## src/rtl/bsg_fsb_node_client_adapter.sv

```systemverilog
// FSB ring <-> test node client adapter: destid filter, two small FIFOs,
// saturating debug counters.

// Circular FIFO with occupancy count; no enqueue->dequeue bypass.
module bsg_fsb_node_client_adapter_fifo #(
    parameter int unsigned width_p = 80,
    parameter int unsigned els_p   = 2
) (
    input  logic               clk,
    input  logic               rst_n,
    input  logic               enq,
    input  logic [width_p-1:0] wdata,
    input  logic               deq,
    output logic [width_p-1:0] rdata,
    output logic               full,
    output logic               empty
);
    localparam int unsigned ptr_w = (els_p > 1) ? $clog2(els_p) : 1;
    localparam int unsigned cnt_w = $clog2(els_p + 1);

    logic [width_p-1:0] mem [els_p];
    logic [ptr_w-1:0]   rd_ptr;
    logic [ptr_w-1:0]   wr_ptr;
    logic [cnt_w-1:0]   count;

    assign full  = (count == cnt_w'(els_p));
    assign empty = (count == '0);
    assign rdata = mem[rd_ptr];

    // Storage write; contents need no reset since count gates visibility.
    always_ff @(posedge clk) begin
        if (enq) begin
            mem[wr_ptr] <= wdata;
        end
    end

    // Pointer and occupancy bookkeeping, pointers wrap modulo els_p.
    always_ff @(posedge clk or negedge rst_n) begin
        if (!rst_n) begin
            rd_ptr <= '0;
            wr_ptr <= '0;
            count  <= '0;
        end else begin
            if (enq) begin
                wr_ptr <= (wr_ptr == ptr_w'(els_p - 1)) ? '0 : wr_ptr + ptr_w'(1);
            end
            if (deq) begin
                rd_ptr <= (rd_ptr == ptr_w'(els_p - 1)) ? '0 : rd_ptr + ptr_w'(1);
            end
            if (enq && !deq) begin
                count <= count + cnt_w'(1);
            end else if (!enq && deq) begin
                count <= count - cnt_w'(1);
            end
        end
    end
endmodule

module bsg_fsb_node_client_adapter #(
    parameter int unsigned ring_width_p  = 80,
    parameter int unsigned id_p          = 0,
    parameter int unsigned fifo_els_p    = 2,
    parameter int unsigned count_width_p = 16
) (
    input  logic                     clk_i,
    input  logic                     reset_n_i,
    input  logic                     en_i,
    input  logic                     fsb_v_i,
    input  logic [ring_width_p-1:0]  fsb_data_i,
    output logic                     fsb_ready_o,
    output logic                     node_v_o,
    output logic [ring_width_p-1:0]  node_data_o,
    input  logic                     node_ready_i,
    input  logic                     node_v_i,
    input  logic [ring_width_p-1:0]  node_data_i,
    output logic                     node_yumi_o,
    output logic                     fsb_v_o,
    output logic [ring_width_p-1:0]  fsb_data_o,
    input  logic                     fsb_ready_i,
    output logic [count_width_p-1:0] rx_count_o,
    output logic [count_width_p-1:0] tx_count_o,
    output logic [count_width_p-1:0] drop_count_o
);
    localparam int unsigned id_w = 4;
    localparam logic [count_width_p-1:0] count_max = {count_width_p{1'b1}};

    logic in_full, in_empty, out_full, out_empty;
    logic drop, in_enq, in_deq, drop_inc, out_deq;

    // A packet is dropped when the node is disabled or it is addressed elsewhere;
    // such packets are always acceptable regardless of FIFO occupancy.
    assign drop        = !en_i || (fsb_data_i[ring_width_p-1 -: id_w] != id_w'(id_p));
    assign fsb_ready_o = !in_full || drop;
    assign in_enq      = fsb_v_i && fsb_ready_o && !drop;
    assign drop_inc    = fsb_v_i && fsb_ready_o && drop;

    assign node_v_o    = !in_empty;
    assign in_deq      = node_v_o && node_ready_i;

    assign node_yumi_o = node_v_i && en_i && !out_full;
    assign fsb_v_o     = !out_empty;
    assign out_deq     = fsb_v_o && fsb_ready_i;

    bsg_fsb_node_client_adapter_fifo #(
        .width_p (ring_width_p),
        .els_p   (fifo_els_p)
    ) in_fifo (
        .clk   (clk_i),
        .rst_n (reset_n_i),
        .enq   (in_enq),
        .wdata (fsb_data_i),
        .deq   (in_deq),
        .rdata (node_data_o),
        .full  (in_full),
        .empty (in_empty)
    );

    bsg_fsb_node_client_adapter_fifo #(
        .width_p (ring_width_p),
        .els_p   (fifo_els_p)
    ) out_fifo (
        .clk   (clk_i),
        .rst_n (reset_n_i),
        .enq   (node_yumi_o),
        .wdata (node_data_i),
        .deq   (out_deq),
        .rdata (fsb_data_o),
        .full  (out_full),
        .empty (out_empty)
    );

    // Saturating debug counters for delivered, transmitted and dropped packets.
    always_ff @(posedge clk_i or negedge reset_n_i) begin
        if (!reset_n_i) begin
            rx_count_o   <= '0;
            tx_count_o   <= '0;
            drop_count_o <= '0;
        end else begin
            if (in_deq && rx_count_o != count_max) begin
                rx_count_o <= rx_count_o + count_width_p'(1);
            end
            if (out_deq && tx_count_o != count_max) begin
                tx_count_o <= tx_count_o + count_width_p'(1);
            end
            if (drop_inc && drop_count_o != count_max) begin
                drop_count_o <= drop_count_o + count_width_p'(1);
            end
        end
    end
endmodule

```

## config.mk

```make
export PLATFORM = asap7
export DESIGN_NAME = bsg_fsb_node_client_adapter
export DESIGN_NICKNAME = d
export VERILOG_FILES = /design/src/rtl/bsg_fsb_node_client_adapter.sv
export SDC_FILE = /design/constraint.sdc
export NUM_CORES = 1
export LEC_CHECK = 0
export BUFFER_PORTS_ARGS = -buffer_cell BUFx4_ASAP7_75t_R
export CORE_ASPECT_RATIO = 0.75
export CORE_UTILIZATION = 45
export CORNER = BC
export DETAILED_ROUTE_END_ITERATION = 7
export HOLD_SLACK_MARGIN = 12.0
export PLACE_DENSITY = 0.77
export SLEW_MARGIN = 20
export SYNTH_ARGS = -nofsm -noshare
export SYNTH_HDL_FRONTEND = slang
export SYNTH_SLANG_ARGS = --single-unit
```

## constraint.sdc

```tcl
# times in ps, capacitances in fF
create_clock -name clk_i -period 310 [get_ports clk_i]
set_input_delay 31 -clock clk_i [delete_from_list [all_inputs] [get_ports clk_i]]
set_output_delay 31 -clock clk_i [all_outputs]
set_load 3 [all_outputs]
```

# Yosys cells after proc, flatten, opt, wreduce, memory -nomap -nowiden

Memory sizes are Yosys's and may differ from the RTL's.
Index checks and enable logic that the tools add are counted.

Output and inout port bits: 212
Memory bits (writable): 320
Register bits: 56
Memories: 2
Word-level logic and storage cells: 70

Memory list:

| memory       | words | width | read ports | clocked after memory_dff | wr ports | line | RTL |
|---|---|---|---|---|---|---|---|
| in_fifo.mem  | 2     | 80    | 1          | 0                        | 1        | 21   | `logic [width_p-1:0] mem [els_p];` |
| out_fifo.mem | 2     | 80    | 1          | 0                        | 1        | 21   |  |

Eq/ne operators: 5
$add $sub $neg: 11
Reductions and logical operators: 31
Multiplexer cells: 12

Operators by type and width:

| cell                  | number |
|---|---|
| $add 16x1->16 const B | 3 |
| $ne 16x16->1 const B  | 3 |
| $logic_and 1x1->1     | 14 |
| $logic_not 1->1       | 10 |
| $mux 1                | 8 |
| $mux 2                | 4 |
| $add 1x1->1 const B   | 4 |
| $add 2x1->2 const B   | 2 |
| $eq 2x2->1 const B    | 2 |
| $logic_not 2->1       | 2 |
| $reduce_bool 2->1     | 2 |
| $reduce_bool 4->1     | 1 |
| $sub 2x1->2 const B   | 2 |
| $logic_or 1x1->1      | 2 |

# Depth between registers and ports, before layout

Gate-level depths: netlist of the first run.

Depth after elaboration: 9
Gate-level depth with buffers: 8

# Cells and area by module

A second synthesis of the first run with hierarchy kept.

Cell total of the unflattened synthesis: 1855
Area, all modules: 239.185 µm²

Modules (own cells, without submodules):

| module                           | times used | area an instance (µm²) | cells an instance |
|---|---|---|---|
| bsg_fsb_node_client_adapter_fifo | 2          | 101.550                | 804 |
| bsg_fsb_node_client_adapter      | 1          | 36.086                 | 247 |

# Worst setup path after synthesis of the first run

OpenSTA, ideal clock, no wires.

Path kind: flip-flop to flip-flop
Start point: register drop_count_o[4]
End point: register drop_count_o[5]
Stages on the path, launching flop included: 6
Slack: 97.0 ps
Path buffers: 0
Library setup time: 14.7 ps
Data required time: 295.3 ps
Arrival time: 198.3 ps
Path through: DFFASRHQNx1 -> OR4x1 -> OR4x1 -> OAI21x1 -> OR3x1 -> XNOR2x2

Longest elaborated chain between the ends: 2
Elaborated cells between the ends (all ways): 3
Those cells by class: add/sub: 1; eq/ne: 1; reduce/logical: 1

Ends and longest elaborated chain:

| item                                                                  | line | RTL |
|---|---|---|
| start, declared                                                       | 82   | `output logic [count_width_p-1:0] drop_count_o` |
| start signal, assigned                                                | 146  | `drop_count_o <= drop_count_o + count_width_p'(1);` |
| parallel branches: the longest is 2 deep, another holds $add 16x1->16 | -    |  |

Parallel ways; which one is timed is not known.
A chain may end at the register's enable or synchronous reset.

# Final worst setup path of the first run

Start point: register in_fifo.rd_ptr
End point: output port node_data_o[55]

Longest elaborated chain between the ends: 1

Ends and longest elaborated chain:

| item                   | line | RTL |
|---|---|---|
| start, declared        | 22   | `logic [ptr_w-1:0] rd_ptr;` |
| start signal, assigned | 48   | `rd_ptr <= (rd_ptr == ptr_w'(els_p - 1)) ? '0 : rd_ptr + ptr_w'(1);` |
| $mem_v2 2x80           | -    |  |
| end, declared          | 72   | `output logic [ring_width_p-1:0] node_data_o,` |

No other way between the ends.

==> results of run 1 <==
[layer usage]
| layer | wire length (um) | track usage [%] | vias up |
|---|---|---|---|
| M4 | 549 | 3.44 | 337 |
| M1 | - | - | 7736 |
| M7 | 0 | 0 | - |
| M3 | 3050 | 22.7 | 1122 |
| M5 | 348 | 3.36 | 0 |
| M6 | 0 | 0 | 0 |
| M2 | 2040 | 22.7 | 10300 |
[where the power goes]
group	leakage [nW]	internal, mW	switching (mW)
Combinational	154	2.89	2.21
Clock	7.54	0.659	0.660
Sequential	52.9	3.12	0.642
Total	215	6.67	3.51
[area by class of cell]
cell class / instances / area [um2] / area share [%]
Tap cell: 183 / 5.34 / 1.59
Clock buffer: 27 / 7.09 / 2.11
Inverter: 220 / 9.62 / 2.87
Timing Repair Buffer: 1069 / 90.1 / 26.9
Multi-Input combinational cell: 1112 / 105 / 31.4
Sequential cell: 376 / 115 / 34.2
Clock inverter: 7 / 0.904 / 0.270
Tie cell: 56 / 2.45 / 0.731
[worst reg2reg max path: cells and delay by family, from the launching register on]
kind                   cells  stage delay, ps
AOI/OAI and AO/OA          2              50
buffers and inverters      3              75
DFF                        1              54
and+or+nand+nor            2              61
[metrics by stage]
step           power [mW]  hold WS [ps]  utilization [%]  cell area, um2  setup slack (ps)
2_1_floorplan        6.98          14.1                -             241              97.0
3_3_place_gp         8.30          37.4             53.4             279              55.6
3_5_place_dp         8.36          37.9             53.4             279              52.8
4_1_cts              10.0         -21.4             61.6             322              24.7
5_1_grt              10.5          8.92             64.1             335              6.40
6_report             10.2          12.5             64.1             335              11.2
[cells by family (layout without fill, tap and decap cells)]
logic type      after synthesis  after routing
compound gates              503            503
xor+xnor                     35             35
buf+inv                     327           1323
flops                       376            376
other cells                   1             56
simple gates                574            574
[Yosys cell counts (8+ instances only)]
cell type and count:
OAI21x1 15, DFFHQNx1 320, XNOR2x2 33, NOR2x1 250, AO21x1 238, OR3x1 22
INVx1 220, AND2x2 20, BUFx3 21, OR2x2 8, DFFASRHQNx1 56, NAND2x1 243
OA21x2 242, BUFx2 78, OR4x1 21
[state kept, by name, summed over array words and instances, names as in the netlist, 2 cells and up]
name	flops
in_fifo.mem	160
out_fifo.mem	160
drop_count_o	16
rx_count_o	16
tx_count_o	16
in_fifo.count	2
out_fifo.count	2
[layout by cell type (no fill, tap or decap), drive strengths merged, types with 2 or more instances in the layout]
| master | instances |
|---|---|
| AND2 | 20 |
| AO21 | 238 |
| AOI21 | 5 |
| BUF | 1096 |
| DFFASRHQN | 56 |
| DFFHQN | 320 |
| INV | 226 |
| NAND2 | 243 |
| NOR2 | 250 |
| NOR3 | 3 |
| OA21 | 242 |
| OA211 | 2 |
| OAI21 | 15 |
| OR2 | 8 |
| OR3 | 24 |
| OR4 | 21 |
| OR5 | 4 |
| TIEHI | 56 |
| XNOR2 | 35 |
[path summary, 6_finish.rpt]
| kind | cells past startpoint | slack, ps | endpoint | from |
|---|---|---|---|---|
| worst max-delay path | 4 | 11 | node_data_o[55] | in_fifo.rd_ptr |
| worst min-delay path | 5 | 13 | out_fifo.mem[1][69] | node_data_i[69] |
| worst max register to register | 7 | 66 | out_fifo.mem[1][43] | out_fifo.count[0] |
| worst min register to register | 1 | 38 | in_fifo.mem[0][79] | in_fifo.mem[0][79] |
| max in group asynchronous | 3 | 248 | out_fifo.count[0] | reset_n_i |
| min in group asynchronous | 3 | 27 | drop_count_o[10] | reset_n_i |
[timing repair]
action | CTS | global route
hold endpoints to repair | 383 | 118
hold buffers | 480 | 178
setup buffers | 0 | 0
==> impl_metrics.prom, run 1 <==
# TYPE chip_impl_metric gauge
chip_impl_info{name="status",value="finished clean"} 1
chip_impl_metric{name="cts.reportedPaths.clkPinSlew",unit="ps"} 25
chip_impl_metric{name="yosys.cell_types.count",unit=""} 26
chip_impl_metric{name="synth-async-reset-ratio",unit="%"} 14.9
chip_impl_metric{name="max_cap_violations",unit=""} 0
chip_impl_metric{name="grt_pass1_wl",unit="um"} 8970
chip_impl_metric{name="fin_nets",unit=""} 3021
chip_impl_metric{name="count_of_pins_over_their_slew_limit",unit=""} 0
chip_impl_metric{name="maximum_fanout_encountered_on_the_critical_timing_path",unit=""} 57
chip_impl_metric{name="floorplan.die.height",unit="um"} 21.9
chip_impl_info{name="netlist.top_cell.by_area",value="DFFHQNx1"} 1
chip_impl_info{name="synth_top_flop_cell",value="DFFHQNx1"} 1
chip_impl_metric{name="largest_net_degree_at_the_start_of_global_routing",unit=""} 58
chip_impl_metric{name="yosys_warnings",unit=""} 1
chip_impl_metric{name="worstSkewPairLatency",unit="ps"} 73
chip_impl_info{name="synth_top_cells_by_area",value="DFFHQNx1 39%, OA21x2 10%, NOR2x1 9.2%"} 1
chip_impl_info{name="hp-class",value="input pin to flop"} 1
chip_impl_metric{name="synth_simple_gate_area_share",unit="%"} 21.3
chip_impl_metric{name="detail_route.wl_per_cell",unit="um"} 1.96
chip_impl_metric{name="layout-drive-gt1-share",unit="%"} 49.3
chip_impl_info{name="timing.critical_path.to_type",value="output port"} 1
chip_impl_metric{name="routed-via-count",unit=""} 19500
chip_impl_metric{name="cp_num_buf_inv",unit=""} 2
chip_impl_metric{name="clockBufferDepth",unit=""} 3
chip_impl_metric{name="first_global_vias",unit=""} 18100
chip_impl_info{name="cts.root.buffer_cell",value="BUFx8"} 1
chip_impl_metric{name="rows",unit=""} 73
chip_impl_metric{name="gr_ovfl_total",unit=""} 0
chip_impl_metric{name="synth_sequential_area_ratio",unit="%"} 48.0
chip_impl_metric{name="grtUsageTotal",unit="%"} 10.7
chip_impl_metric{name="drt-pass1-iter-count",unit=""} 4
chip_impl_metric{name="via_per_inst",unit=""} 6.38
chip_impl_info{name="timing.setup.critical_path_class",value="flop to output port"} 1
chip_impl_metric{name="top_cell_type_s_share_of_synthesized_area",unit="%"} 39.1
chip_impl_metric{name="finalSetupViolCount",unit=""} 0
chip_impl_metric{name="vdd_drop_max",unit="mV"} 10.7
chip_impl_metric{name="max_freq",unit="MHz"} 3350
chip_impl_metric{name="p_leak",unit="nW"} 215
chip_impl_metric{name="fin_setup_tns",unit="ps"} 0
chip_impl_metric{name="top_level_ports",unit=""} 379
chip_impl_metric{name="start_util",unit="%"} 45.6
chip_impl_metric{name="number_of_i_o_port_buffers",unit=""} 378
chip_impl_metric{name="place_congestion",unit=""} 0.560
chip_impl_metric{name="syn_avg_cell_area",unit="um2"} 0.131
chip_impl_metric{name="worst_path_largest_cell_delay",unit="ps"} 66
chip_impl_metric{name="timing_hold_violations_final",unit=""} 0
chip_impl_metric{name="synth.cell_area",unit="um2"} 239
chip_impl_metric{name="numPlacedInstances",unit=""} 2358
chip_impl_metric{name="syn-instance-count",unit=""} 1816
chip_impl_metric{name="syn2layout_area_growth",unit="%"} 40.5
chip_impl_info{name="tritoncts",value="done"} 1
chip_impl_metric{name="fin_crit_sh",unit="%"} 96.4
chip_impl_info{name="crit_chain",value="BUFx6f, NAND2x1, OA21x2, BUFx4"} 1
chip_impl_metric{name="ant_nets",unit=""} 0
chip_impl_metric{name="post_layout_nonfiller_instances",unit=""} 3050
chip_impl_metric{name="cp_data_required_time",unit="ps"} 279
chip_impl_metric{name="power_density_normalized_to_cell_area",unit="nW/um2"} 30400
chip_impl_metric{name="num_antenna_cells",unit=""} 0
chip_impl_metric{name="routed_wirelength",unit="um"} 5990
chip_impl_metric{name="post_synth_xor_area_fraction",unit="%"} 2.37
chip_impl_info{name="dominant_combinational_cell_family_by_area_after_synthesis",value="simple AND/OR/NAND/NOR gates"} 1
chip_impl_metric{name="ctsResizeCount",unit=""} 0
chip_impl_metric{name="cts.htree.levels",unit=""} 1
chip_impl_info{name="crit_path_start_kind",value="flop"} 1
chip_impl_metric{name="yosys_reg_bits",unit=""} 376
chip_impl_metric{name="starting_drc_count_in_detailed_routing",unit=""} 385
chip_impl_metric{name="remaining_drc_errors",unit=""} 0
chip_impl_metric{name="die_footprint",unit="um2"} 627
chip_impl_info{name="cpLargestDelayFamily",value="flip-flops"} 1
chip_impl_metric{name="placeableCoreArea",unit="um2"} 523
chip_impl_metric{name="detailedPlacementHpwl",unit="um"} 3810
chip_impl_metric{name="timing.slew.headroom",unit="%"} 43.5
chip_impl_metric{name="timing_worst_slew_pin_value",unit="ps"} 181
chip_impl_metric{name="final_period_minus_worst_setup_slack",unit="ps"} 299
chip_impl_info{name="critPathSlowestCell",value="DFFASRHQNx1"} 1
chip_impl_info{name="grt_setup_unrepaired",value="no"} 1
chip_impl_metric{name="layout.filler_cells",unit=""} 2198
chip_impl_metric{name="skew",unit="ps"} 7.50
chip_impl_metric{name="worst_path_arrival",unit="ps"} 268
chip_impl_metric{name="synth_adder_area_share",unit="%"} 0
chip_impl_metric{name="die_x",unit="um"} 28.6
chip_impl_metric{name="numCtsBuffers",unit=""} 19
chip_impl_metric{name="synth_compound_area_share",unit="%"} 20.2
chip_impl_metric{name="numClockSinks",unit=""} 376
(Power assumes the default switching activity.)
==> inputs of run 2 (changes only) <==
--- a/config.mk
+++ b/config.mk
@@ -14,2 +14,3 @@
 export PLACE_DENSITY = 0.77
+export SETUP_SLACK_MARGIN = 2.0
 export SLEW_MARGIN = 20
==> constraint.sdc (replaced) <==
# times in ps, capacitances in fF
create_clock -name clk_i -period 310 [get_ports clk_i]
set_input_delay 62 -clock clk_i [delete_from_list [all_inputs] [get_ports clk_i]]
set_output_delay 62 -clock clk_i [all_outputs]
set_load 3 [all_outputs]
==> run 2 against run 1 <==
Worst setup slack better by 2.1 ps. Largest power group unchanged. Count of clock-buffer cells in the layout increased by 1. Combinational power fell by 9.2%.
==> impl_metrics.prom, run 2 (synthesis gave the netlist of run 1 again) <==
# TYPE chip_impl_metric gauge
chip_impl_metric{name="start_util",unit="%"} 45.6
chip_impl_metric{name="drt-pass1-iter-count",unit=""} 6
chip_impl_metric{name="placeableCoreArea",unit="um2"} 523
chip_impl_metric{name="largest_net_degree_at_the_start_of_global_routing",unit=""} 57
chip_impl_metric{name="cp_data_required_time",unit="ps"} 248
chip_impl_metric{name="m4_usage",unit="%"} 3.51
chip_impl_metric{name="numClockSinks",unit=""} 376
chip_impl_info{name="hold_path_startpoint",value="fsb_ready_i"} 1
chip_impl_metric{name="first_global_vias",unit=""} 16200
chip_impl_metric{name="num_antenna_cells",unit=""} 0
chip_impl_metric{name="dpl_cell_area",unit="um2"} 280
chip_impl_info{name="most-common-layout-cells",value="378 x BUFx4, 320 x DFFHQNx1, 250 x NOR2x1"} 1
chip_impl_info{name="status",value="finished clean"} 1
chip_impl_metric{name="grtUsageTotal",unit="%"} 9.61
chip_impl_metric{name="routed_wirelength",unit="um"} 5110
chip_impl_metric{name="max_freq",unit="MHz"} 3370
chip_impl_metric{name="detail_route.wl_per_cell",unit="um"} 1.99
chip_impl_metric{name="starting_drc_count_in_detailed_routing",unit=""} 322
chip_impl_metric{name="max_cap_violations",unit=""} 0
chip_impl_metric{name="gr_ovfl_total",unit=""} 0
chip_impl_info{name="tritoncts",value="done"} 1
chip_impl_metric{name="final_cell_area",unit="um2"} 300
chip_impl_info{name="hp-class",value="input pin to flop"} 1
chip_impl_metric{name="fin_setup_tns",unit="ps"} 0
chip_impl_metric{name="hold_path_depth",unit=""} 3
chip_impl_metric{name="timing_worst_slew_pin_value",unit="ps"} 108
chip_impl_info{name="cts.root.buffer_cell",value="BUFx8"} 1
chip_impl_metric{name="top_level_ports",unit=""} 379
chip_impl_metric{name="finalSetupViolCount",unit=""} 0
chip_impl_metric{name="timing.reg2reg.worst_path_depth",unit=""} 6
chip_impl_metric{name="count_of_pins_over_their_slew_limit",unit=""} 0
chip_impl_metric{name="place_congestion",unit=""} 0.557
chip_impl_info{name="grt_most_used_layer",value="M2"} 1
chip_impl_metric{name="ant_nets",unit=""} 0
chip_impl_metric{name="via_per_inst",unit=""} 6.56
chip_impl_info{name="min_delay_worst_endpoint",value="out_fifo.count[1]"} 1
chip_impl_metric{name="numCtsBuffers",unit=""} 20
chip_impl_metric{name="regToRegSetupSlack",unit="ps"} 74
chip_impl_metric{name="rows",unit=""} 73
chip_impl_metric{name="syn2layout_area_growth",unit="%"} 26.0
chip_impl_info{name="worst_r2r_endpoint",value="out_fifo.mem[0][55]"} 1
chip_impl_metric{name="routed-via-count",unit=""} 16800
chip_impl_metric{name="timing.slew.headroom",unit="%"} 66.4
chip_impl_metric{name="cts.htree.levels",unit=""} 1
chip_impl_metric{name="m3_grt_util",unit="%"} 19.0
chip_impl_metric{name="layout-drive-gt1-share",unit="%"} 38.9
chip_impl_metric{name="fin_crit_sh",unit="%"} 95.7
chip_impl_metric{name="remaining_drc_errors",unit=""} 0
chip_impl_info{name="layout.cells.most_common",value="BUFx4"} 1
chip_impl_metric{name="cts.reportedPaths.clkPinSlew",unit="ps"} 14
chip_impl_metric{name="vdd_drop_max",unit="mV"} 10.3
chip_impl_metric{name="die_footprint",unit="um2"} 627
chip_impl_metric{name="maximum_fanout_encountered_on_the_critical_timing_path",unit=""} 30
chip_impl_info{name="r2r-start",value="out_fifo.count[0]"} 1
chip_impl_info{name="timing.setup.critical_path_class",value="flop to output port"} 1
chip_impl_metric{name="floorplan.die.height",unit="um"} 21.9
chip_impl_metric{name="number_of_i_o_port_buffers",unit=""} 378
chip_impl_metric{name="fin_nets",unit=""} 2537
chip_impl_metric{name="grt_pass1_wl",unit="um"} 8080
chip_impl_metric{name="worstSkewPairLatency",unit="ps"} 70
chip_impl_metric{name="timing_hold_violations_final",unit=""} 0
chip_impl_metric{name="m2_usage",unit="%"} 21.3
chip_impl_metric{name="clockBufferDepth",unit=""} 3
chip_impl_info{name="grt_setup_unrepaired",value="no"} 1
chip_impl_metric{name="skew",unit="ps"} 7.57
chip_impl_info{name="reg.largest.list",value="in_fifo.mem: 160 flops, out_fifo.mem: 160 flops"} 1
chip_impl_metric{name="detailedPlacementHpwl",unit="um"} 3840
chip_impl_info{name="timing.critical_path.to_type",value="output port"} 1
chip_impl_metric{name="power_density_normalized_to_cell_area",unit="nW/um2"} 32300
chip_impl_metric{name="die_x",unit="um"} 28.6
chip_impl_metric{name="final_period_minus_worst_setup_slack",unit="ps"} 297
chip_impl_metric{name="worst_path_arrival",unit="ps"} 235
chip_impl_metric{name="p_leak",unit="nW"} 192
chip_impl_info{name="crit_path_start_kind",value="flop"} 1
[run 2: changes by cell type in the layout (fill, tap and decap cells not counted), moves of 2 or more]
cell and delta:
INVx3 +3, BUFx12 -4, BUFx16f +2, BUFx4f +2
BUFx6f +3, BUFx2 -502, BUFx3 +13
[run 2: what timing repair did]
action                                  CTS  global route
hold buffers                            157             0
endpoints found under the hold margin   332             0
resized for setup                         0             0
endpoints found under the setup margin   23             0
setup buffers                             4             0
[run 2: power by group]
| group | switching [mW] | internal (mW) | total (mW) |
|---|---|---|---|
| logic | 2.06 | 2.57 | 4.63 |
| clock network | 0.655 | 0.699 | 1.35 |
| registers | 0.612 | 3.12 | 3.73 |
[run 2: worst max-delay path: stages, from the launching register on]
cell and delay (ps):
DFFASRHQNx1 44, BUFx3 19, BUFx3 31, NAND2x1 21, OA21x2 18, BUFx4 19
[run 2: worst max-delay path by stage]
stage	startpoint	end	slack, ps	cells after the start
2_1_floorplan	fsb_data_i[77]	in_fifo.mem[1][16]	76	7
3_3_place_gp	fsb_data_i[77]	in_fifo.mem[1][60]	31	7
3_5_place_dp	fsb_data_i[77]	in_fifo.mem[1][50]	29	7
4_1_cts	in_fifo.rd_ptr	node_data_o[28]	16	5
5_1_grt	in_fifo.rd_ptr	node_data_o[24]	5	5
6_report	in_fifo.rd_ptr	node_data_o[28]	13	5
[run 2: per-stage QoR]
stage / instances / setup WS [ps] / util, % / total power, mW / hold slack [ps]
finish: 2567 / 13.3 / 57.5 / 9.72 / 17.3
CTS: 2567 / 16.1 / 57.5 / 9.77 / 12.8
global route: 2567 / 4.79 / 57.5 / 10.0 / 12.2
detailed placement: 2370 / 28.7 / 53.6 / 8.37 / 38.2
global placement: 2370 / 31.3 / 53.6 / 8.32 / 37.5
floorplan: 1871 / 76.3 / - / 6.98 / 36.3
[run 2: layer usage]
metal  up-vias  wire length (um)
M1        6768                 -
M2        8835              1900
M3         904              2360
M4         318               524
M5           2               325
M6           0                 0
M7           -                 0
[run 2: area by class of cell]
| cell class | instances | area [um2] |
|---|---|---|
| fillers | 2482 | 222 |
| flip-flops and latches | 376 | 115 |
| multi-input cells | 1112 | 105 |
| repair buffers | 584 | 55.1 |
| inverters | 220 | 9.62 |
| clock buffers | 28 | 7.57 |
| well taps | 183 | 5.34 |
| tie cells | 56 | 2.45 |
| clock inverters | 8 | 0.729 |
==> inputs of run 3 (changes only) <==
clock period = 360 ps   (was 310 ps; I/O delays follow)
==> run 3 against run 2 <==
Register-to-register slack gained 45 ps. Critical endpoint is now node_data_o[55]. Largest power group unchanged. First-iteration DRC count grew 28%. Routed wire length shrank 2.7%. Count of clock-buffer cells in the layout grew 1. Critical path type unchanged.
==> impl_metrics.prom, run 3 (synthesis gave the netlist of run 1 again) <==
# TYPE chip_impl_metric gauge
chip_impl_info{name="critPathSlowestCell",value="DFFASRHQNx1"} 1
chip_impl_metric{name="finalSetupViolCount",unit=""} 0
chip_impl_metric{name="cts.htree.levels",unit=""} 1
chip_impl_metric{name="ant_nets",unit=""} 0
chip_impl_info{name="cpLargestDelayFamily",value="flip-flops"} 1
chip_impl_metric{name="die_footprint",unit="um2"} 627
chip_impl_metric{name="fin_crit_sh",unit="%"} 92.1
chip_impl_info{name="most-common-layout-cells",value="378 x BUFx4, 320 x DFFHQNx1, 250 x NOR2x1"} 1
chip_impl_metric{name="grt_pass1_wl",unit="um"} 7710
chip_impl_metric{name="maximum_fanout_encountered_on_the_critical_timing_path",unit=""} 38
chip_impl_metric{name="power_switching",unit="mW"} 2.83
chip_impl_metric{name="syn2layout_area_growth",unit="%"} 20.4
chip_impl_metric{name="worst_path_arrival",unit="ps"} 259
chip_impl_metric{name="first_global_vias",unit=""} 15300
chip_impl_metric{name="timing_worst_slew_pin_value",unit="ps"} 126
chip_impl_info{name="timing.setup.critical_path_class",value="flop to output port"} 1
chip_impl_info{name="hp-class",value="input pin to async pin"} 1
chip_impl_metric{name="detail_route.wl_per_cell",unit="um"} 2.08
chip_impl_info{name="cts.root.buffer_cell",value="BUFx8"} 1
chip_impl_metric{name="worst_path_largest_cell_delay",unit="ps"} 64
chip_impl_info{name="layout.cells.most_common",value="BUFx4"} 1
chip_impl_metric{name="top_level_ports",unit=""} 379
chip_impl_metric{name="final_period_minus_worst_setup_slack",unit="ps"} 331
chip_impl_metric{name="timing.slew.headroom",unit="%"} 60.5
chip_impl_metric{name="floorplan.die.height",unit="um"} 21.9
chip_impl_metric{name="cts.reportedPaths.clkPinSlew",unit="ps"} 16
chip_impl_metric{name="numCtsBuffers",unit=""} 20
chip_impl_info{name="crit_chain",value="BUFx3, NAND2x1, OA21x2, BUFx4"} 1
chip_impl_info{name="timing.critical_path.to_type",value="output port"} 1
chip_impl_info{name="status",value="finished clean"} 1
chip_impl_info{name="crit_path_start_kind",value="flop"} 1
chip_impl_metric{name="start_util",unit="%"} 45.6
chip_impl_metric{name="remaining_drc_errors",unit=""} 0
chip_impl_metric{name="num_antenna_cells",unit=""} 0
chip_impl_metric{name="starting_drc_count_in_detailed_routing",unit=""} 413
chip_impl_metric{name="max_freq",unit="MHz"} 3020
chip_impl_metric{name="clockBufferDepth",unit=""} 3
chip_impl_metric{name="worstSkewPairLatency",unit="ps"} 69
chip_impl_metric{name="timing_hold_violations_final",unit=""} 0
chip_impl_metric{name="gr_ovfl_total",unit=""} 0
chip_impl_metric{name="netSwitchingFraction",unit="%"} 34.2
chip_impl_metric{name="cts-hold-fix-buffers",unit=""} 0
chip_impl_metric{name="place_congestion",unit=""} 0.560
chip_impl_metric{name="max_cap_violations",unit=""} 0
chip_impl_metric{name="layout-drive-gt1-share",unit="%"} 34.0
chip_impl_info{name="grt_setup_unrepaired",value="no"} 1
chip_impl_metric{name="cp_num_buf_inv",unit=""} 2
chip_impl_metric{name="cp_data_required_time",unit="ps"} 288
chip_impl_metric{name="via_per_inst",unit=""} 6.67
chip_impl_metric{name="power_density_normalized_to_cell_area",unit="nW/um2"} 28800
chip_impl_metric{name="p_leak",unit="nW"} 184
chip_impl_metric{name="p_comb_share",unit="%"} 47.2
chip_impl_metric{name="grtUsageTotal",unit="%"} 9.27
chip_impl_metric{name="ctsResizeCount",unit=""} 0
chip_impl_metric{name="placeableCoreArea",unit="um2"} 523
chip_impl_metric{name="skew",unit="ps"} 6.60
chip_impl_metric{name="number_of_i_o_port_buffers",unit=""} 378
chip_impl_metric{name="largest_net_degree_at_the_start_of_global_routing",unit=""} 57
chip_impl_metric{name="report.power.total",unit="mW"} 8.27
chip_impl_metric{name="sequentialPowerShare",unit="%"} 39.0
chip_impl_metric{name="fin_setup_tns",unit="ps"} 0
chip_impl_metric{name="routed-via-count",unit=""} 16000
chip_impl_metric{name="internal-power",unit="mW"} 5.44
chip_impl_metric{name="routed_wirelength",unit="um"} 4970
chip_impl_metric{name="rows",unit=""} 73
chip_impl_metric{name="drt-pass1-iter-count",unit=""} 3
chip_impl_metric{name="pwr-share-clk",unit="%"} 13.9
chip_impl_metric{name="die_x",unit="um"} 28.6
chip_impl_metric{name="detailedPlacementHpwl",unit="um"} 3770
chip_impl_metric{name="post-cts-setup-buffer-count",unit=""} 0
chip_impl_metric{name="numClockSinks",unit=""} 376
chip_impl_info{name="reg.largest.list",value="in_fifo.mem: 160 flops, out_fifo.mem: 160 flops"} 1
chip_impl_metric{name="regToRegSetupSlack",unit="ps"} 119
chip_impl_metric{name="count_of_pins_over_their_slew_limit",unit=""} 0
chip_impl_metric{name="vdd_drop_max",unit="mV"} 9.72
chip_impl_info{name="tritoncts",value="done"} 1
chip_impl_metric{name="fin_nets",unit=""} 2361
==> run 3: power by group through the flow <==
| stage | clock [mW] | sequential (mW) | combinational [mW] |
|---|---|---|---|
| 4_1_cts | 1.16 | 3.23 | 3.92 |
| 3_5_place_dp | 0 | 3.28 | 3.91 |
| 2_1_floorplan | 0 | 3.22 | 2.79 |
| 5_1_grt | 1.20 | 3.26 | 4.06 |
| 6_report | 1.15 | 3.22 | 3.90 |
| 3_3_place_gp | 0 | 3.27 | 3.88 |
==> run 3: worst reg2reg max path: stages (launching register included) <==
cell	delay, ps
DFFASRHQNx1	53
INVx1	16
OA211x2	32
AND2x4	36
BUFx6f	31
NOR2x1	52
AO21x1	19
==> run 3: layout make-up <==
class,count,area (um2)
fillers,2572,235
flip-flops and latches,376,115
multi-input cells,1112,105
repair buffers,408,41.9
inverters,220,9.62
clock buffers,29,7.46
well taps,183,5.34
tie cells,56,2.45
clock inverters,7,0.729
==> run 3: worst paths after layout <==
kind / cells after the start / start / end
max: 4 / in_fifo.rd_ptr / node_data_o[55]
min: 1 / reset_n_i / drop_count_o[6]
max reg2reg: 6 / out_fifo.count[0] / out_fifo.mem[0][0]
min reg2reg: 1 / in_fifo.mem[0][79] / in_fifo.mem[0][79]
max in group asynchronous: 1 / reset_n_i / out_fifo.rd_ptr
min in group clk_i: 2 / node_data_i[38] / out_fifo.mem[0][38]
==> run 3: per-stage QoR <==
stage                     std cells  instance area (um2)  hold slack [ps]  utilization [%]  worst slack [ps]
after floorplan                1871                  241             36.3                -               116
after global placement         2355                  279             37.4             53.4              57.5
after detailed placement       2355                  279             37.4             53.4              56.0
after CTS                      2391                  287             15.5             54.9              30.4
after global routing           2391                  287             14.6             54.9              17.6
final                          2391                  287             14.1             54.9              28.6
==> run 3: layer usage <==
layer | wire length (um) | up-vias | part of all wire (%) | GRT usage (%)
M7 | 0 | - | 0 | 0
M1 | - | 6415 | - | -
M6 | 0 | 0 | 0 | 0
M3 | 2180 | 835 | 44 | 17.4
M2 | 1890 | 8376 | 38 | 20.8
M5 | 374 | 2 | 7.5 | 3.76
M4 | 520 | 327 | 10 | 3.84
